<file path="config.mk">
export PLATFORM = asap7
export DESIGN_NAME = port_rr_arbiter_flat
export DESIGN_NICKNAME = d
export VERILOG_FILES = /design/src/rtl/switch_pkg.sv /design/src/rtl/port_rr_arbiter_if.sv /design/src/rtl/port_rr_arbiter_rr_pick.sv /design/src/rtl/port_rr_arbiter.sv /design/src/flat_wrapper.sv
export SDC_FILE = /design/constraint.sdc
export NUM_CORES = 1
export LEC_CHECK = 0
export ABC_AREA = 1
export BUFFER_PORTS_ARGS = -buffer_cell BUFx4_ASAP7_75t_R
export CAP_MARGIN = 20
export CORE_MARGIN = 1
export CORE_UTILIZATION = 30
export CORNER = BC
export CTS_CLUSTER_SIZE = 20
export DETAILED_ROUTE_END_ITERATION = 8
export GPL_TIMING_DRIVEN = 0
export PLACE_DENSITY_LB_ADDON = 0.05
export SLEW_MARGIN = 20
export SYNTH_ARGS = -nofsm -noshare
export SYNTH_HDL_FRONTEND = slang
export SYNTH_SLANG_ARGS = --single-unit
export TNS_END_PERCENT = 50
</file>
<file path="constraint.sdc">
# times in ps, capacitances in fF
create_clock -name clk -period 210 [get_ports clk]
set_input_delay 31.5 -clock clk [delete_from_list [all_inputs] [get_ports clk]]
set_output_delay 31.5 -clock clk [all_outputs]
set_load 2 [all_outputs]
</file>
<file path="src/rtl/switch_pkg.sv">
// Shared switch-fabric types: arbiter FSM state encoding and default port count.
package switch_pkg;

    localparam int unsigned N_REQ_DEFAULT = 4;

    typedef enum logic [1:0] {
        IDLE  = 2'd0,
        GRANT = 2'd1,
        XFER  = 2'd2
    } arb_state_e;

endpackage

</file>
<file path="src/rtl/port_rr_arbiter_if.sv">
// Request/grant bundle between the input ports and one output-port arbiter.
// PORT_ARB_STATS_EN adds the stats_clr / grant_cnt statistics signals.
interface port_rr_arbiter_if
    import switch_pkg::*;
#(
    parameter int unsigned N_REQ = N_REQ_DEFAULT
);
    localparam int unsigned SEL_W = $clog2(N_REQ);

    logic                 enable;
    logic [N_REQ-1:0]     req;
    logic [N_REQ-1:0]     grant;
    logic [SEL_W-1:0]     mux_select;
    logic                 arb_active;
    logic                 busy;
`ifdef PORT_ARB_STATS_EN
    logic                 stats_clr;
    logic [N_REQ*16-1:0]  grant_cnt;

    modport master (
        output enable, req, stats_clr,
        input  grant, mux_select, arb_active, busy, grant_cnt
    );

    modport slave (
        input  enable, req, stats_clr,
        output grant, mux_select, arb_active, busy, grant_cnt
    );
`else
    modport master (
        output enable, req,
        input  grant, mux_select, arb_active, busy
    );

    modport slave (
        input  enable, req,
        output grant, mux_select, arb_active, busy
    );
`endif

endinterface

</file>
<file path="src/rtl/port_rr_arbiter_rr_pick.sv">
// Combinational round-robin select: first asserted req at or after last_winner+1, with wrap.
module rr_pick
    import switch_pkg::*;
#(
    parameter int unsigned N_REQ = N_REQ_DEFAULT,
    localparam int unsigned SEL_W = $clog2(N_REQ)
)(
    input  logic [N_REQ-1:0] req,
    input  logic [SEL_W-1:0] last_winner,
    output logic [SEL_W-1:0] winner,
    output logic             any_req
);

    logic [SEL_W-1:0] idx;

    always_comb begin
        winner  = '0;
        any_req = 1'b0;
        idx     = '0;
        for (int unsigned i = 1; i <= N_REQ; i++) begin
            idx = SEL_W'((32'(last_winner) + i) % N_REQ);
            if (!any_req && req[idx]) begin
                winner  = idx;
                any_req = 1'b1;
            end
        end
    end

endmodule

</file>
<file path="src/rtl/port_rr_arbiter.sv">
// Per-output-port round-robin arbiter: IDLE -> GRANT (1 cycle) -> XFER (HOLD_CYCLES) -> IDLE.
// PORT_ARB_STATS_EN adds saturating per-requester grant counters with synchronous clear.
module port_rr_arbiter
    import switch_pkg::*;
#(
    parameter int unsigned N_REQ       = N_REQ_DEFAULT,
    parameter int unsigned HOLD_CYCLES = 1
)(
    input  logic             clk,
    input  logic             rst_n,
    port_rr_arbiter_if.slave arb
);
    localparam int unsigned SEL_W = $clog2(N_REQ);

    if (HOLD_CYCLES < 1 || HOLD_CYCLES > 15) begin : g_bad_hold
        $error("port_rr_arbiter: HOLD_CYCLES must be in 1..15");
    end
    if (N_REQ < 2) begin : g_bad_nreq
        $error("port_rr_arbiter: N_REQ must be at least 2");
    end

    arb_state_e       state_q, state_d;
    logic [SEL_W-1:0] winner_q, winner_d;
    logic [SEL_W-1:0] last_q, last_d;
    logic [SEL_W-1:0] pick;
    logic             pick_valid;
    logic [3:0]       cnt_q, cnt_d;
    logic [N_REQ-1:0] grant;
    logic             arb_active;

    rr_pick #(.N_REQ(N_REQ)) u_pick (
        .req         (arb.req),
        .last_winner (last_q),
        .winner      (pick),
        .any_req     (pick_valid)
    );

    always_ff @(posedge clk or negedge rst_n) begin
        if (!rst_n) begin
            state_q  <= IDLE;
            winner_q <= '0;
            last_q   <= SEL_W'(N_REQ - 1);
            cnt_q    <= '0;
        end else begin
            state_q  <= state_d;
            winner_q <= winner_d;
            last_q   <= last_d;
            cnt_q    <= cnt_d;
        end
    end

    always_comb begin
        state_d    = state_q;
        winner_d   = winner_q;
        last_d     = last_q;
        cnt_d      = cnt_q;
        grant      = '0;
        arb_active = 1'b0;
        unique case (state_q)
            IDLE: begin
                if (arb.enable && pick_valid) begin
                    winner_d = pick;
                    state_d  = GRANT;
                end
            end
            GRANT: begin
                arb_active      = 1'b1;
                // A winner that withdrew its request aborts without moving the pointer.
                grant[winner_q] = arb.req[winner_q];
                if (arb.req[winner_q]) begin
                    last_d  = winner_q;
                    cnt_d   = 4'(HOLD_CYCLES - 1);
                    state_d = XFER;
                end else begin
                    state_d = IDLE;
                end
            end
            XFER: begin
                arb_active = 1'b1;
                if (cnt_q == '0) state_d = IDLE;
                else             cnt_d   = cnt_q - 4'd1;
            end
            default: state_d = IDLE;
        endcase
    end

    assign arb.grant      = grant;
    assign arb.mux_select = winner_q;
    assign arb.arb_active = arb_active;
    assign arb.busy       = (state_q != IDLE);

`ifdef PORT_ARB_STATS_EN
    logic [N_REQ-1:0][15:0] stat_q;

    always_ff @(posedge clk or negedge rst_n) begin
        if (!rst_n) begin
            stat_q <= '0;
        end else if (arb.stats_clr) begin
            stat_q <= '0;
        end else begin
            for (int unsigned i = 0; i < N_REQ; i++) begin
                if (grant[i] && stat_q[i] != '1) stat_q[i] <= stat_q[i] + 16'd1;
            end
        end
    end

    assign arb.grant_cnt = stat_q;
`endif

endmodule

</file>
<file path="src/flat_wrapper.sv">
// flat-port wrapper written by rule: the top's interface ports become plain ports
module port_rr_arbiter_flat import switch_pkg::*;
#(
    parameter int unsigned N_REQ       = N_REQ_DEFAULT,
    parameter int unsigned HOLD_CYCLES = 1
)
  (clk, rst_n, arb_enable, arb_req, arb_grant, arb_mux_select, arb_arb_active, arb_busy);
  port_rr_arbiter_if #(.N_REQ(N_REQ)) arb_i ();
  input  logic clk;
  input  logic rst_n;
  input wire logic [$bits(arb_i.enable)-1:0] arb_enable;
  input wire logic [$bits(arb_i.req)-1:0] arb_req;
  output wire logic [$bits(arb_i.grant)-1:0] arb_grant;
  output wire logic [$bits(arb_i.mux_select)-1:0] arb_mux_select;
  output wire logic [$bits(arb_i.arb_active)-1:0] arb_arb_active;
  output wire logic [$bits(arb_i.busy)-1:0] arb_busy;
  assign arb_i.enable = arb_enable;
  assign arb_i.req = arb_req;
  assign arb_grant = arb_i.grant;
  assign arb_mux_select = arb_i.mux_select;
  assign arb_arb_active = arb_i.arb_active;
  assign arb_busy = arb_i.busy;
  port_rr_arbiter #(.N_REQ(N_REQ), .HOLD_CYCLES(HOLD_CYCLES)) u_core (.clk(clk), .rst_n(rst_n), .arb(arb_i));
endmodule
</file>
<file path="asap7_excerpts/config.mk">
# Excerpt of asap7/config.mk
# A value set with ?= is a default, which the design's own settings replace.
export DONT_USE_CELLS          = *x1p*_ASAP7* *xp*_ASAP7*
export DONT_USE_CELLS          += SDF* ICG*
export IO_PLACER_H             ?= M4
export IO_PLACER_V             ?= M5
export MIN_ROUTING_LAYER       ?= M2
export MIN_CLK_ROUTING_LAYER   ?= M4
export MAX_ROUTING_LAYER       ?= M7
</file>
<file path="asap7_excerpts/tech.lef">
# Excerpt of asap7/lef/asap7_tech_1x_201209.lef
LAYER M2
  TYPE ROUTING ;
  DIRECTION HORIZONTAL ;
  WIDTH 0.018 ;
  PITCH 0.045 0.036 ;
END M2
LAYER M3
  TYPE ROUTING ;
  DIRECTION VERTICAL ;
  PITCH 0.036 ;
  WIDTH 0.018 ;
END M3
LAYER M4
  TYPE ROUTING ;
  DIRECTION HORIZONTAL ;
  PITCH 0.048 ;
  WIDTH 0.024 ;
END M4
LAYER M5
  TYPE ROUTING ;
  DIRECTION VERTICAL ;
  PITCH 0.048 ;
  WIDTH 0.024 ;
END M5
LAYER M6
  TYPE ROUTING ;
  DIRECTION HORIZONTAL ;
  PITCH 0.064 ;
  WIDTH 0.032 ;
END M6
LAYER M7
  TYPE ROUTING ;
  DIRECTION VERTICAL ;
  PITCH 0.064 ;
  WIDTH 0.032 ;
  TYPE ROUTING ;
  DIRECTION VERTICAL ;
END M7
# Excerpt of asap7/lef/asap7sc7p5t_28_R_1x_220121a.lef
SITE asap7sc7p5t
  CLASS CORE ;
  SIZE 0.054 BY 0.270 ;
END asap7sc7p5t
</file>
<file path="asap7_excerpts/setRC.tcl">
# Excerpt of asap7/setRC.tcl
# Resistance in kohm and capacitance in fF, per um of wire. Final timing uses extracted values instead.
set_layer_rc -layer M2 -resistance 4.62311E-02 -capacitance 1.84542E-01
set_layer_rc -layer M3 -resistance 3.63251E-02 -capacitance 1.53955E-01
set_layer_rc -layer M4 -resistance 2.03083E-02 -capacitance 1.89434E-01
set_layer_rc -layer M5 -resistance 1.93005E-02 -capacitance 1.71593E-01
set_layer_rc -layer M6 -resistance 1.18619E-02 -capacitance 1.76146E-01
set_layer_rc -layer M7 -resistance 1.25311E-02 -capacitance 1.47030E-01
set_wire_rc -signal -resistance 3.23151E-02 -capacitance 1.73323E-01
set_wire_rc -clock -resistance 5.13971E-02 -capacitance 1.44549E-01
</file>
<file path="asap7_excerpts/cells.lib">
/* An excerpt, not the whole library; the values are those that the flow read. It holds, for a
   selection of cell families, the type with the most total area after synthesis of the first run.
   It also covers part of the worst setup path after layout of the first run. Some of that path's
   arcs have their delay table, in full. The other tables are samples, cut to their first index
   points. All files have the units and conditions of the first. Other cells, attributes and tables
   are omitted. */
/* asap7/lib/NLDM/asap7sc7p5t_AO_RVT_FF_nldm_211120.lib.gz */
library (asap7sc7p5t_AO_RVT_FF_nldm_211120) {
  delay_model : table_lookup;
  capacitive_load_unit (1,ff);
  leakage_power_unit : "1pW";
  time_unit : "1ps";
  voltage_unit : "1V";
  nom_temperature : 0;
  nom_voltage : 0.77;
  operating_conditions (PVT_0P77V_0C) {
    process : 1;
    temperature : 0;
    voltage : 0.77;
  }
  cell (AOI21x1_ASAP7_75t_R) {
    area : 0.11664;
    leakage_power () {
      value : 80.7926;
    }
    pin (Y) {
      direction : output;
      function : "(!A1 * !B) + (!A2 * !B)";
      max_capacitance : 23.04;
    }
    pin (A1) {
      direction : input;
      capacitance : 1.23979;
    }
    pin (A2) {
      direction : input;
      capacitance : 1.08977;
    }
    pin (B) {
      direction : input;
      capacitance : 1.24162;
    }
  }
}
/* asap7/lib/NLDM/asap7sc7p5t_OA_RVT_FF_nldm_211120.lib.gz */
library (asap7sc7p5t_OA_RVT_FF_nldm_211120) {
  cell (OAI21x1_ASAP7_75t_R) {
    area : 0.11664;
    leakage_power () {
      value : 91.5746;
    }
    pin (Y) {
      direction : output;
      function : "(!A1 * !A2) + (!B)";
      max_capacitance : 46.08;
    }
    pin (A1) {
      direction : input;
      capacitance : 1.23921;
    }
    pin (A2) {
      direction : input;
      capacitance : 1.07892;
    }
    pin (B) {
      direction : input;
      capacitance : 1.37889;
    }
  }
}
/* asap7/lib/NLDM/asap7sc7p5t_SIMPLE_RVT_FF_nldm_211120.lib.gz */
library (asap7sc7p5t_SIMPLE_RVT_FF_nldm_250407) {
  lu_table_template (delay_template_7x7) {
    variable_1 : input_net_transition;
    variable_2 : total_output_net_capacitance;
  }
  cell (NAND2x1_ASAP7_75t_R) {
    area : 0.08748;
    cell_leakage_power : 73.0228;
    leakage_power () {
      value : 73.0228;
    }
    pin (Y) {
      direction : output;
      function : "(!A) + (!B)";
      max_capacitance : 46.08;
      timing () {
        related_pin : "B";
        timing_sense : negative_unate;
        timing_type : combinational;
        cell_fall (delay_template_7x7) {
          index_1 ("5, 10, 20, 40, 80, 160, 320");
          index_2 ("0.72, 1.44, 2.88, 5.76, 11.52, 23.04, 46.08");
          values ( \
            "5.07962, 6.60964, 9.56679, 15.401, 26.994, 50.1675, 96.4414", \
            "6.2146, 8.04685, 11.0664, 16.9149, 28.5445, 51.6913, 98.0291", \
            "7.52647, 9.95867, 13.8238, 19.9753, 31.6101, 54.7895, 101.113", \
            "9.01385, 12.2779, 17.3905, 25.3686, 37.7962, 60.9974, 107.375", \
            "10.4924, 14.7092, 21.5665, 32.2384, 48.427, 73.4517, 119.847", \
            "11.2839, 16.9624, 26.0131, 40.2937, 61.8858, 94.5008, 144.766", \
            "10.0819, 17.6799, 29.8127, 48.5209, 77.6413, 121.129, 186.739" \
          );
        }
      }
    }
    pin (A) {
      direction : input;
      capacitance : 1.07898;
    }
    pin (B) {
      direction : input;
      capacitance : 1.08055;
    }
  }
  cell (NOR2x1_ASAP7_75t_R) {
    area : 0.08748;
    cell_leakage_power : 45.8729;
    leakage_power () {
      value : 45.8729;
    }
    pin (Y) {
      direction : output;
      function : "(!A * !B)";
      max_capacitance : 46.08;
      timing () {
        related_pin : "B";
        timing_sense : negative_unate;
        timing_type : combinational;
        cell_rise (delay_template_7x7) {
          index_1 ("5, 10, 20, 40, 80, 160, 320");
          index_2 ("0.72, 1.44, 2.88, 5.76, 11.52, 23.04, 46.08");
          values ( \
            "5.97304, 7.93538, 11.7201, 19.1487, 33.8854, 63.3077, 122.093", \
            "7.35075, 9.4301, 13.2457, 20.7021, 35.4657, 64.9064, 123.721", \
            "9.11875, 11.9025, 16.3684, 23.8618, 38.6546, 68.128, 126.977", \
            "11.4874, 15.1058, 20.9371, 30.0901, 45.1159, 74.5354, 133.43", \
            "14.5919, 19.3293, 27.0275, 39.0425, 57.5385, 87.6138, 146.398", \
            "18.7822, 24.9336, 34.8863, 50.7146, 75.1764, 112.421, 172.605", \
            "24.3169, 32.3296, 45.2711, 65.9873, 98.0907, 147.468, 222.148" \
          );
        }
      }
    }
    pin (A) {
      direction : input;
      capacitance : 1.08944;
    }
    pin (B) {
      direction : input;
      capacitance : 1.10419;
    }
  }
}
/* asap7/lib/NLDM/asap7sc7p5t_SEQ_RVT_FF_nldm_220123.lib */
library (asap7sc7p5t_SEQ_RVT_FF_nldm_220123) {
  power_lut_template (passive_power_template_7x1) {
    variable_1 : input_transition_time;
  }
  cell (DFFASRHQNx1_ASAP7_75t_R) {
    area : 0.37908;
    leakage_power () {
      value : 190.671;
    }
    pin (QN) {
      direction : output;
      function : "IQN";
      max_capacitance : 46.08;
    }
    pin (CLK) {
      direction : input;
      capacitance : 0.503152;
      internal_power () {
        when : "(!D * !RESETN * !SETN * !QN)";
        rise_power (passive_power_template_7x1) {
          index_1 ("5, 10");
          values ( \
            "0.3345, 0.32966" \
          );
        }
      }
    }
    pin (D) {
      direction : input;
      capacitance : 0.623429;
    }
    pin (RESETN) {
      direction : input;
      capacitance : 0.802909;
    }
    pin (SETN) {
      direction : input;
      capacitance : 1.16446;
    }
    ff (IQN,IQNN) {
      clear : "!SETN";
      clocked_on : "CLK";
      next_state : "!D";
      preset : "!RESETN";
    }
  }
}
</file>
* Use of the excerpt's cells after synthesis of the first run
** Instances and area
- DFFASRHQNx1 :: count 10, area of all instances 3.791 um2
- NAND2x1 :: count 23, area of all instances 2.012 um2
- OAI21x1 :: count 13, area of all instances 1.516 um2
- NOR2x1 :: count 14, area of all instances 1.225 um2
- AOI21x1 :: count 7, area of all instances 0.816 um2
- other types (18) :: count 40, area of all instances 3.747 um2
- all cells :: count 107, area of all instances 13.107 um2

* Cell delays on the worst setup path of the routed design of the first run
Loads are pin plus wire capacitance. Wire resistance can move a delay away from a plain table lookup.
** Launch
- Path type :: register -> output
- Clock arrival at the launching flip-flop :: 28.8 ps
** Arc by arc
- DFFASRHQNx1 :: pins CLK->QN, transitions rise->rise, input wire delay 0.0 ps, input slew 13.3 ps, fanout 2, load capacitance 2.12 fF, arc delay 45.6 ps, arrival at the output 74.4 ps
- BUFx3 :: pins A->Y, transitions rise->rise, input wire delay 0.1 ps, input slew 22.9 ps, fanout 2, load capacitance 1.64 fF, arc delay 16.5 ps, arrival at the output 91.0 ps
- OA21x2 :: pins B->Y, transitions rise->rise, input wire delay 0.1 ps, input slew 7.2 ps, fanout 1, load capacitance 1.41 fF, arc delay 16.5 ps, arrival at the output 107.7 ps
- OAI21x1 :: pins B->Y, transitions rise->fall, input wire delay 0.1 ps, input slew 9.2 ps, fanout 1, load capacitance 1.42 fF, arc delay 9.1 ps, arrival at the output 116.8 ps
- AOI21x1 :: pins A1->Y, transitions fall->rise, input wire delay 0.1 ps, input slew 11.7 ps, fanout 4, load capacitance 3.31 fF, arc delay 15.3 ps, arrival at the output 132.3 ps
- NAND2x1 :: pins B->Y, transitions rise->fall, input wire delay 0.2 ps, input slew 25.5 ps, fanout 3, load capacitance 3.19 fF, arc delay 15.4 ps, arrival at the output 147.9 ps
- NOR2x1 :: pins B->Y, transitions fall->rise, input wire delay 0.2 ps, input slew 21.1 ps, fanout 1, load capacitance 1.11 fF, arc delay 10.8 ps, arrival at the output 158.9 ps
- BUFx4f :: pins A->Y, transitions rise->rise, input wire delay 0.0 ps, input slew 13.6 ps, fanout 1, load capacitance 2.14 fF, arc delay 14.2 ps, arrival at the output 173.1 ps
** At the end point
- Arrival :: 173.3 ps
- Data required time :: 178.5 ps
- Setup slack :: 5.2 ps

==> flow_metrics.env, run 1 <==
export IMPL_maxSlewHeadroom=0.8744
export IMPL_p_sw_frac=0.4922
export IMPL_htree_levels=1
export IMPL_power_frac_clock=0.061
export IMPL_grt_pass1_vias=901
export IMPL_syn_cell_area_sq_um=13.11
export IMPL_start_util=0.3096
export IMPL_netlist_instances=107
export IMPL_dp_slack_ps=11.56
export IMPL_insertion_delay_ps=29
export IMPL_gp_congestion=0.4854
export IMPL_numCtsBuffers=3
export IMPL_drc_errors=0
export IMPL_clk_path_buf_depth=2
export IMPL_yosys_warnings=1
export IMPL_fin_crit_sh=0.9752
export IMPL_place_inst=178
export IMPL_nFillCells=227
export IMPL_syn_avg_cell_area_sq_um=0.1225
export IMPL_peakVddDrop_mv=3.831
export IMPL_grt_setup_unrepaired="true"
export IMPL_finClkSkew_ps=1.302
export IMPL_die_area_sq_um=74.11
export IMPL_drt_initial_drc_count=7
export IMPL_synth_distinct_cells=23
export IMPL_r2r_end="u_core.cnt_q[0]"
export IMPL_leakagePower_nw=9.472
export IMPL_stdcell_count=190
export IMPL_clk_pin_slew_ps=13
export IMPL_diodes=0
export IMPL_grt_ovfl_total=0
export IMPL_worstPathRequired_ps=179
export IMPL_grt_util_all_layers=0.04169
export IMPL_postSynth_asyncResetShare=1.000
export IMPL_hp_class="in -> async"
export IMPL_r2r_start="u_core.arb.mux_select[0]"
export IMPL_synth_top_cell_area_share=0.2892
export IMPL_drtAntennaViolNets=0
export IMPL_dr_pass1_iters=2
export IMPL_cp_slowest_stage_delay_ps=46
export IMPL_finalMaxSlewViolations=0
export IMPL_slowest_stage="DFFASRHQNx1"
export IMPL_top_level_ports=15
export IMPL_via_count=938
export IMPL_status="completed"
export IMPL_drt_total_wl_um=237
export IMPL_sequentialPowerShare=0.189
export IMPL_fin_setup_tns_ps=0
export IMPL_clkSinkCount=10
export IMPL_finalHoldViolations=0
export IMPL_period_minus_slack_ps=204.8
export IMPL_core_sq_um=42.34
export IMPL_crit_family="flip-flops"
export IMPL_area_growth_pct=32.48
export IMPL_finalInstanceArea_sq_um=17.36
export IMPL_ys_flop_type="DFFASRHQNx1"
export IMPL_power_uw=696.7
export IMPL_yosysSeqAreaShare=0.2892
export IMPL_nNetsFinal=151
export IMPL_max_freq_mhz=4883
export IMPL_row_count=24
export IMPL_critical_path_class="reg -> out"
export IMPL_power_switching_uw=342.9
export IMPL_fp_dieH_um=8.609
export IMPL_tritoncts="done"
export IMPL_crit_arrival_ps=173
export IMPL_critPathCaptureType="output pin"
export IMPL_drive_gt1_frac=0.3380
export IMPL_critical_path_buf_inv_count=2
export IMPL_synth_seq_cells=10
export IMPL_hpwlAfterDp_um=199.4
export IMPL_grt_max_degree=11
export IMPL_setup_ws_ps=5.216
export IMPL_cts_root_buffer="BUFx2"
export IMPL_yosysTopAreaCell="DFFASRHQNx1"
export IMPL_cp_start_kind="flop"
export IMPL_grt_first_pass_wirelength_um=399
export IMPL_fin_hold_ws_ps=1.376
export IMPL_r2r_slack_ps=21
export IMPL_portBuffers=14
export IMPL_utilization=0.4101
export IMPL_drv_cap=0
export IMPL_comb_power_share=0.750
export IMPL_avgViaCountPerCell=4.937
export IMPL_setup_violations_final=0
export IMPL_ctsHoldBuffers=0
export IMPL_synthTopCellsByArea="DFFASRHQNx1, NAND2x1, OAI21x1"
export IMPL_power_density_mw_per_mm2=40120
export IMPL_die_x_um=8.609
export IMPL_wl_per_cell_um=1.247
export IMPL_tightest_slew_ps=40.19
export IMPL_rr_worst_depth=8
export IMPL_p_int_uw=353.8
export IMPL_crit_fanout=4
export IMPL_placed_area_sq_um=16.33
export IMPL_crit_chain="BUFx3 -> OA21x2 -> OAI21x1 -> AOI21x1 -> NAND2x1 -> NOR2x1 -> BUFx4f"
## cells in the mapped netlist (2+ instances only)
cell type    number
DFFASRHQNx1      10
AND2x2            5
OA21x2            2
AND3x1            3
NOR2x1           14
INVx2             3
NAND2x2           4
AO21x1            3
NAND2x1          23
INVx1             9
AOI21x1           7
OAI21x1          13
## state kept, by name, indices dropped and copies added (netlist names)
register / cells
u_core.arb.mux_select: 2
u_core.cnt_q: 4
u_core.last_q: 2
u_core.state_q: 2
## logic make-up (layout without fill, tap and decap cells)
family	after synthesis	count (layout)	synth area share
simple gates	53	53	0.3838
xor+xnor	1	1	0.01224
other cells	1	10	0.003337
flops	10	10	0.2892
compound gates	26	26	0.2247
buf+inv	16	42	0.08676
## how the worst max path moves through the flow
stage	startpoint	end	slack, ps	cells after the start
finish	u_core.arb.mux_select[1]	arb_grant[2]	5	7
global route	u_core.arb.mux_select[1]	arb_grant[3]	-1	7
CTS	u_core.arb.mux_select[0]	arb_grant[3]	1	6
detailed placement	u_core.arb.mux_select[0]	arb_grant[3]	12	6
global placement	u_core.arb.mux_select[0]	arb_grant[3]	12	6
floorplan	u_core.arb.mux_select[1]	arb_grant[2]	33	6
## cell type report
cell class	instances	area [sq um]	area share
Inverter	13	0.7144	0.04114
Sequential cell	10	3.791	0.2183
Tap cell	48	1.400	0.08060
Timing Repair Buffer	23	2.245	0.1293
Multi-Input combinational cell	80	8.136	0.4685
Buffer	3	0.4228	0.02435
Clock buffer	3	0.2187	0.01259
Tie cell	10	0.4374	0.02519
## layer usage
layer  share of wire  GRT usage  wire, um  up-vias
M7                 0          0         0        -
M6                 0          0         0        0
M5             0.017   0.008621         4        0
M4             0.055    0.01975        13        9
M3              0.45    0.07342       106       29
M2              0.48     0.1016       113      503
M1                 -          -         -      397
## layout by cell type (no fill, tap or decap), types with 2 or more instances in the layout
| cell | instances |
|---|---|
| INVx2 | 3 |
| BUFx3 | 10 |
| OAI21x1 | 13 |
| NAND2x1 | 23 |
| AND2x2 | 5 |
| NAND2x2 | 4 |
| NOR2x1 | 14 |
| BUFx4f | 2 |
| TIEHIx1 | 10 |
| AO21x1 | 3 |
| BUFx2 | 4 |
| INVx1 | 9 |
| OA21x2 | 2 |
| BUFx4 | 12 |
| AOI21x1 | 7 |
| DFFASRHQNx1 | 10 |
| AND3x1 | 3 |
## timing repair
action | CTS | global route
gates resized for setup | 0 | 2
setup endpoints to repair | 4 | 4
pin swaps | 2 | 2
setup buffers | 5 | 4
## power by group through the flow
stage	Sequential [mW]	Combinational, mW	Clock [mW]
floorplan	0.134	0.408	0
CTS	0.132	0.508	0.0435
detailed placement	0.137	0.480	0
global route	0.133	0.548	0.0458
finish	0.131	0.523	0.0427
global placement	0.137	0.478	0
Note: power is estimated with default switching activity, not from simulation.
==> run 2: changes to the inputs <==
==> constraint.sdc (replaced) <==
# times in ps, capacitances in fF
create_clock -name clk -period 210 [get_ports clk]
set_input_delay 10.5 -clock clk [delete_from_list [all_inputs] [get_ports clk]]
set_output_delay 10.5 -clock clk [all_outputs]
set_load 2 [all_outputs]
==> run 2 against run 1 <==
- clock power barely moved
- maximum frequency grew 1.7%
- first-iteration DRC count did not move
- critical path type unchanged
==> flow_metrics.env, run 2 (synthesized netlist as in run 1, its figures left out) <==
export IMPL_setup_worst_path_start="u_core.arb.mux_select[0]"
export IMPL_stdcell_count=187
export IMPL_avgViaCountPerCell=5.011
export IMPL_hp_class="in -> reg"
export IMPL_clkSinkCount=10
export IMPL_critical_path_class="reg -> out"
export IMPL_largest_register="u_core.cnt_q"
export IMPL_endpoint="arb_grant[2]"
export IMPL_portBuffers=14
export IMPL_cts_root_buffer="BUFx2"
export IMPL_final_cell_mix="NAND2x1, NOR2x1, BUFx4"
export IMPL_grt_first_pass_wirelength_um=397
export IMPL_drc_errors=0
export IMPL_finClkSkew_ps=1.287
export IMPL_final_common_cell="NAND2x1"
export IMPL_top_level_ports=15
export IMPL_start_util=0.3096
export IMPL_drt_total_wl_um=235
export IMPL_diodes=0
export IMPL_nNetsFinal=148
export IMPL_fin_crit_sh=0.9592
export IMPL_utilization=0.4025
export IMPL_cp_start_kind="flop"
export IMPL_leakagePower_nw=9.122
export IMPL_tightest_slew_ps=43.84
export IMPL_row_count=24
export IMPL_peakVddDrop_mv=3.354
export IMPL_drt_initial_drc_count=7
export IMPL_drive_gt1_frac=0.3237
export IMPL_grt_ovfl_total=0
export IMPL_crit_fanout=7
export IMPL_gp_congestion=0.4854
export IMPL_numCtsBuffers=3
export IMPL_postCtsResizedCells=0
export IMPL_grt_pass1_vias=881
export IMPL_crit_arrival_ps=191
export IMPL_core_sq_um=42.34
export IMPL_critPathCaptureType="output pin"
export IMPL_grt_util_all_layers=0.04160
export IMPL_drv_cap=0
export IMPL_tritoncts="done"
export IMPL_fin_hold_ws_ps=6.194
export IMPL_rr_worst_depth=7
export IMPL_dr_pass1_iters=2
export IMPL_crit_chain="INVx2 -> OAI21x1 -> AOI21x1 -> NAND2x1 -> NOR2x1 -> BUFx4"
export IMPL_area_growth_pct=30.04
export IMPL_fp_dieH_um=8.609
export IMPL_die_area_sq_um=74.11
export IMPL_worstPathRequired_ps=200
export IMPL_power_density_mw_per_mm2=39440
export IMPL_maxSlewHeadroom=0.8630
export IMPL_finalMaxSlewViolations=0
export IMPL_grt_max_degree=11
export IMPL_hpwlAfterDp_um=199.4
export IMPL_max_freq_mhz=4964
export IMPL_largest_reg_flops=4
export IMPL_clk_path_buf_depth=2
export IMPL_clk_pin_slew_ps=13
export IMPL_place_inst=178
export IMPL_setup_violations_final=0
export IMPL_r2r_slack_ps=23
export IMPL_r2r_end="u_core.arb.mux_select[1]"
export IMPL_cp_slowest_stage_delay_ps=54
export IMPL_htree_levels=1
export IMPL_finalHoldViolations=0
export IMPL_r2r_start="u_core.last_q[0]"
export IMPL_slowest_stage="DFFASRHQNx1"
export IMPL_insertion_delay_ps=29
export IMPL_period_minus_slack_ps=201.4
export IMPL_wl_per_cell_um=1.257
export IMPL_via_count=937
export IMPL_status="completed"
export IMPL_drtAntennaViolNets=0
export IMPL_die_x_um=8.609
==> run 2: cell types whose count changed in the layout (fill, tap and decap cells not counted) <==
cell,before,now
BUFx4f,2,0
BUFx3,10,5
BUFx4,12,14
BUFx2,4,6
==> run 2: final cells by class <==
cell class                      count  area, sq um
Sequential cell                    10        3.791
Multi-Input combinational cell     80        8.136
Tap cell                           48        1.400
Buffer                              3       0.4228
Inverter                           13       0.7144
Tie cell                           10       0.4374
Timing Repair Buffer               20        1.925
Clock buffer                        3       0.2187
Fill cell                         229        25.30
==> run 2: timing repair <==
item / 4_1_cts / 5_1_grt
hold endpoints to repair: 10 / 0
pin swaps: 0 / 2
setup endpoints to repair: 1 / 2
hold buffers: 2 / 0
setup buffers: 1 / 3
==> run 2: stage by stage <==
step	setup TNS (ps)	total power [mW]	cell area (sq um)	worst slack (ps)
2_1_floorplan	0	0.5413	13.50	38.30
3_3_place_gp	0	0.6146	16.33	25.28
3_5_place_dp	0	0.6166	16.33	25.03
4_1_cts	0	0.6664	16.78	0.4271
5_1_grt	-0.2946	0.7030	17.04	-0.2713
6_report	0	0.6723	17.04	8.566
==> run 2: worst min path at each step <==
stage	endpoint	cells past startpoint	startpoint	slack, ps
after floorplan	u_core.last_q[0]	0	rst_n	-15
after global placement	u_core.last_q[0]	1	rst_n	18
after detailed placement	u_core.last_q[0]	1	rst_n	18
after CTS	u_core.state_q[0]	3	arb_enable	7
after global routing	u_core.state_q[0]	3	arb_enable	8
final	u_core.state_q[0]	3	arb_enable	6
==> run 2: critical path: cells and delay by family (launching register included) <==
| family | cells | cell delay [ps] |
|---|---|---|
| buffers and inverters | 2 | 38 |
| AOI/OAI and AO/OA | 2 | 35 |
| DFF | 1 | 54 |
| and+or+nand+nor | 2 | 33 |
==> run 2: routing by layer <==
metal,track usage,share of wire,routed length (um)
M6,0,0,0
M5,0.008621,0.021,5
M2,0.1030,0.48,112
M7,0,0,0
M4,0.01975,0.055,13
M3,0.07173,0.44,104
==> run 2: report_power, final <==
| group | internal [mW] | switching, mW | total (mW) |
|---|---|---|---|
| clock network | 0.0192 | 0.0235 | 0.0428 |
| registers | 0.103 | 0.0281 | 0.131 |
| logic | 0.213 | 0.286 | 0.498 |
| total | 0.335 | 0.337 | 0.672 |
==> run 3: changes to the inputs <==
CORE_UTILIZATION = 50   (was 30)
==> run 3 against run 2 <==
- critical path depth rose by 1
- cell area down 1.0%
- routed wire length down 6.4%
- via count up 0.43%
- combinational power rose by 1%
- hold slack better by 1.4 ps
- setup slack improved by 0.93 ps
- sequential cell count stayed put
- final cell count down 5.3%
- largest cell class unchanged
- non-clock buffer count is 2 higher
- critical endpoint is now arb_grant[1]
- die area is 32% lower
==> flow_metrics.env, run 3 (synthesized netlist as in run 1, its figures left out) <==
export IMPL_status="completed"
export IMPL_via_count=941
export IMPL_grt_ovfl_total=0
export IMPL_fin_crit_sh=0.9548
export IMPL_power_density_mw_per_mm2=40270
export IMPL_crit_arrival_ps=190
export IMPL_setup_ws_ps=9.491
export IMPL_drv_cap=0
export IMPL_drtAntennaViolNets=0
export IMPL_avgViaCountPerCell=5.316
export IMPL_power_switching_uw=337.4
export IMPL_start_util=0.5313
export IMPL_row_count=18
export IMPL_grt_max_degree=11
export IMPL_finalMaxSlewViolations=0
export IMPL_worstPathRequired_ps=200
export IMPL_finClkSkew_ps=1.512
export IMPL_largest_reg_flops=4
export IMPL_diodes=0
export IMPL_tightest_slew_ps=40.88
export IMPL_wl_per_cell_um=1.243
export IMPL_grt_util_all_layers=0.06148
export IMPL_fin_setup_tns_ps=0
export IMPL_p_sw_frac=0.4966
export IMPL_htree_levels=1
export IMPL_drt_initial_drc_count=6
export IMPL_numCtsBuffers=3
export IMPL_postCtsResizedCells=0
export IMPL_power_frac_clock=0.061
export IMPL_nNetsFinal=150
export IMPL_max_freq_mhz=4987
export IMPL_tritoncts="done"
export IMPL_stdcell_count=177
export IMPL_dr_pass1_iters=2
export IMPL_hpwlAfterDp_um=185.4
export IMPL_gp_congestion=0.4866
export IMPL_sequentialPowerShare=0.195
export IMPL_setup_violations_final=0
export IMPL_comb_power_share=0.744
export IMPL_finalHoldViolations=0
export IMPL_portBuffers=14
export IMPL_cp_start_kind="flop"
export IMPL_die_area_sq_um=50.69
export IMPL_top_level_ports=15
export IMPL_final_common_cell="NAND2x1"
export IMPL_hp_class="in -> reg"
export IMPL_insertion_delay_ps=28
export IMPL_core_sq_um=24.67
export IMPL_clk_pin_slew_ps=13
export IMPL_drt_total_wl_um=220
export IMPL_drc_errors=0
export IMPL_utilization=0.6838
export IMPL_crit_fanout=5
export IMPL_power_uw=679.4
export IMPL_grt_first_pass_wirelength_um=395
export IMPL_critPathCaptureType="output pin"
export IMPL_p_int_uw=342.0
export IMPL_largest_register="u_core.cnt_q"
export IMPL_grt_setup_unrepaired="false"
export IMPL_clkSinkCount=10
export IMPL_drive_gt1_frac=0.3333
export IMPL_cts_root_buffer="BUFx2"
export IMPL_grt_pass1_vias=935
export IMPL_clk_path_buf_depth=2
export IMPL_fp_dieH_um=7.120
export IMPL_period_minus_slack_ps=200.5
export IMPL_dp_slack_ps=29.60
export IMPL_place_inst=166
export IMPL_leakagePower_nw=9.237
export IMPL_final_cell_mix="NAND2x1, NOR2x1, BUFx4"
export IMPL_die_x_um=7.120
export IMPL_peakVddDrop_mv=18.35
export IMPL_maxSlewHeadroom=0.8722
export IMPL_area_growth_pct=28.70
export IMPL_critical_path_class="reg -> out"
## run 3: layer usage
metal / wire (um) / GRT usage / vias to the layer above / part of all wire
M1: - / - / 395 / -
M3: 104 / 0.1157 / 37 / 0.47
M2: 86 / 0.1344 / 497 / 0.39
M5: 10 / 0.02218 / 0 / 0.045
M7: 0 / 0 / - / 0
M6: 0 / 0 / 0 / 0
M4: 19 / 0.02922 / 12 / 0.086
## run 3: stage by stage
step / cell area, sq um / hold WS [ps]
3_5_place_dp: 15.98 / 16.99
4_1_cts: 16.52 / 8.238
5_1_grt: 16.87 / 8.366
6_report: 16.87 / 7.630
3_3_place_gp: 15.98 / 16.99
2_1_floorplan: 13.50 / -15.29
## run 3: worst max-delay path, cell delays in order, from the launching register on
cell,delay (ps)
DFFASRHQNx1,47
BUFx3,17
OA21x2,17
OAI21x1,9
AOI21x1,18
BUFx3,18
AND3x1,17
BUFx4,19
## run 3: layout make-up
| class | instances | area (sq um) |
|---|---|---|
| Buffer | 3 | 0.4228 |
| Timing Repair Buffer | 22 | 2.100 |
| Inverter | 13 | 0.7144 |
| Sequential cell | 10 | 3.791 |
| Multi-Input combinational cell | 80 | 8.136 |
| Tap cell | 36 | 1.050 |
| Tie cell | 10 | 0.4374 |
| Fill cell | 149 | 7.800 |
| Clock buffer | 3 | 0.2187 |
## run 3: what timing repair did
item                                    CTS  global route
setup buffers                             2             4
hold buffers                              2             0
pin swaps                                 0             2
endpoints found under the setup margin    1             2
endpoints found under the hold margin    10             0
## run 3: path summary, 6_finish.rpt
path / from / end / slack (ps) / cells after the start
worst max-delay path: u_core.arb.mux_select[1] / arb_grant[1] / 9 / 7
worst min-delay path: arb_enable / u_core.state_q[0] / 8 / 3
worst max register to register: u_core.arb.mux_select[0] / u_core.cnt_q[3] / 18 / 8
worst min register to register: u_core.cnt_q[3] / u_core.cnt_q[3] / 39 / 1
max in group asynchronous: rst_n / u_core.last_q[1] / 177 / 3
min in group asynchronous: rst_n / u_core.cnt_q[3] / 9 / 3
## run 3: power by group through the flow
stage                     Clock [mW]  Combinational, mW  Sequential [mW]
final                         0.0415              0.505            0.133
after floorplan                    0              0.408            0.134
after detailed placement           0              0.476            0.137
after CTS                     0.0421              0.490            0.133
after global routing          0.0440              0.529            0.135
after global placement             0              0.472            0.136
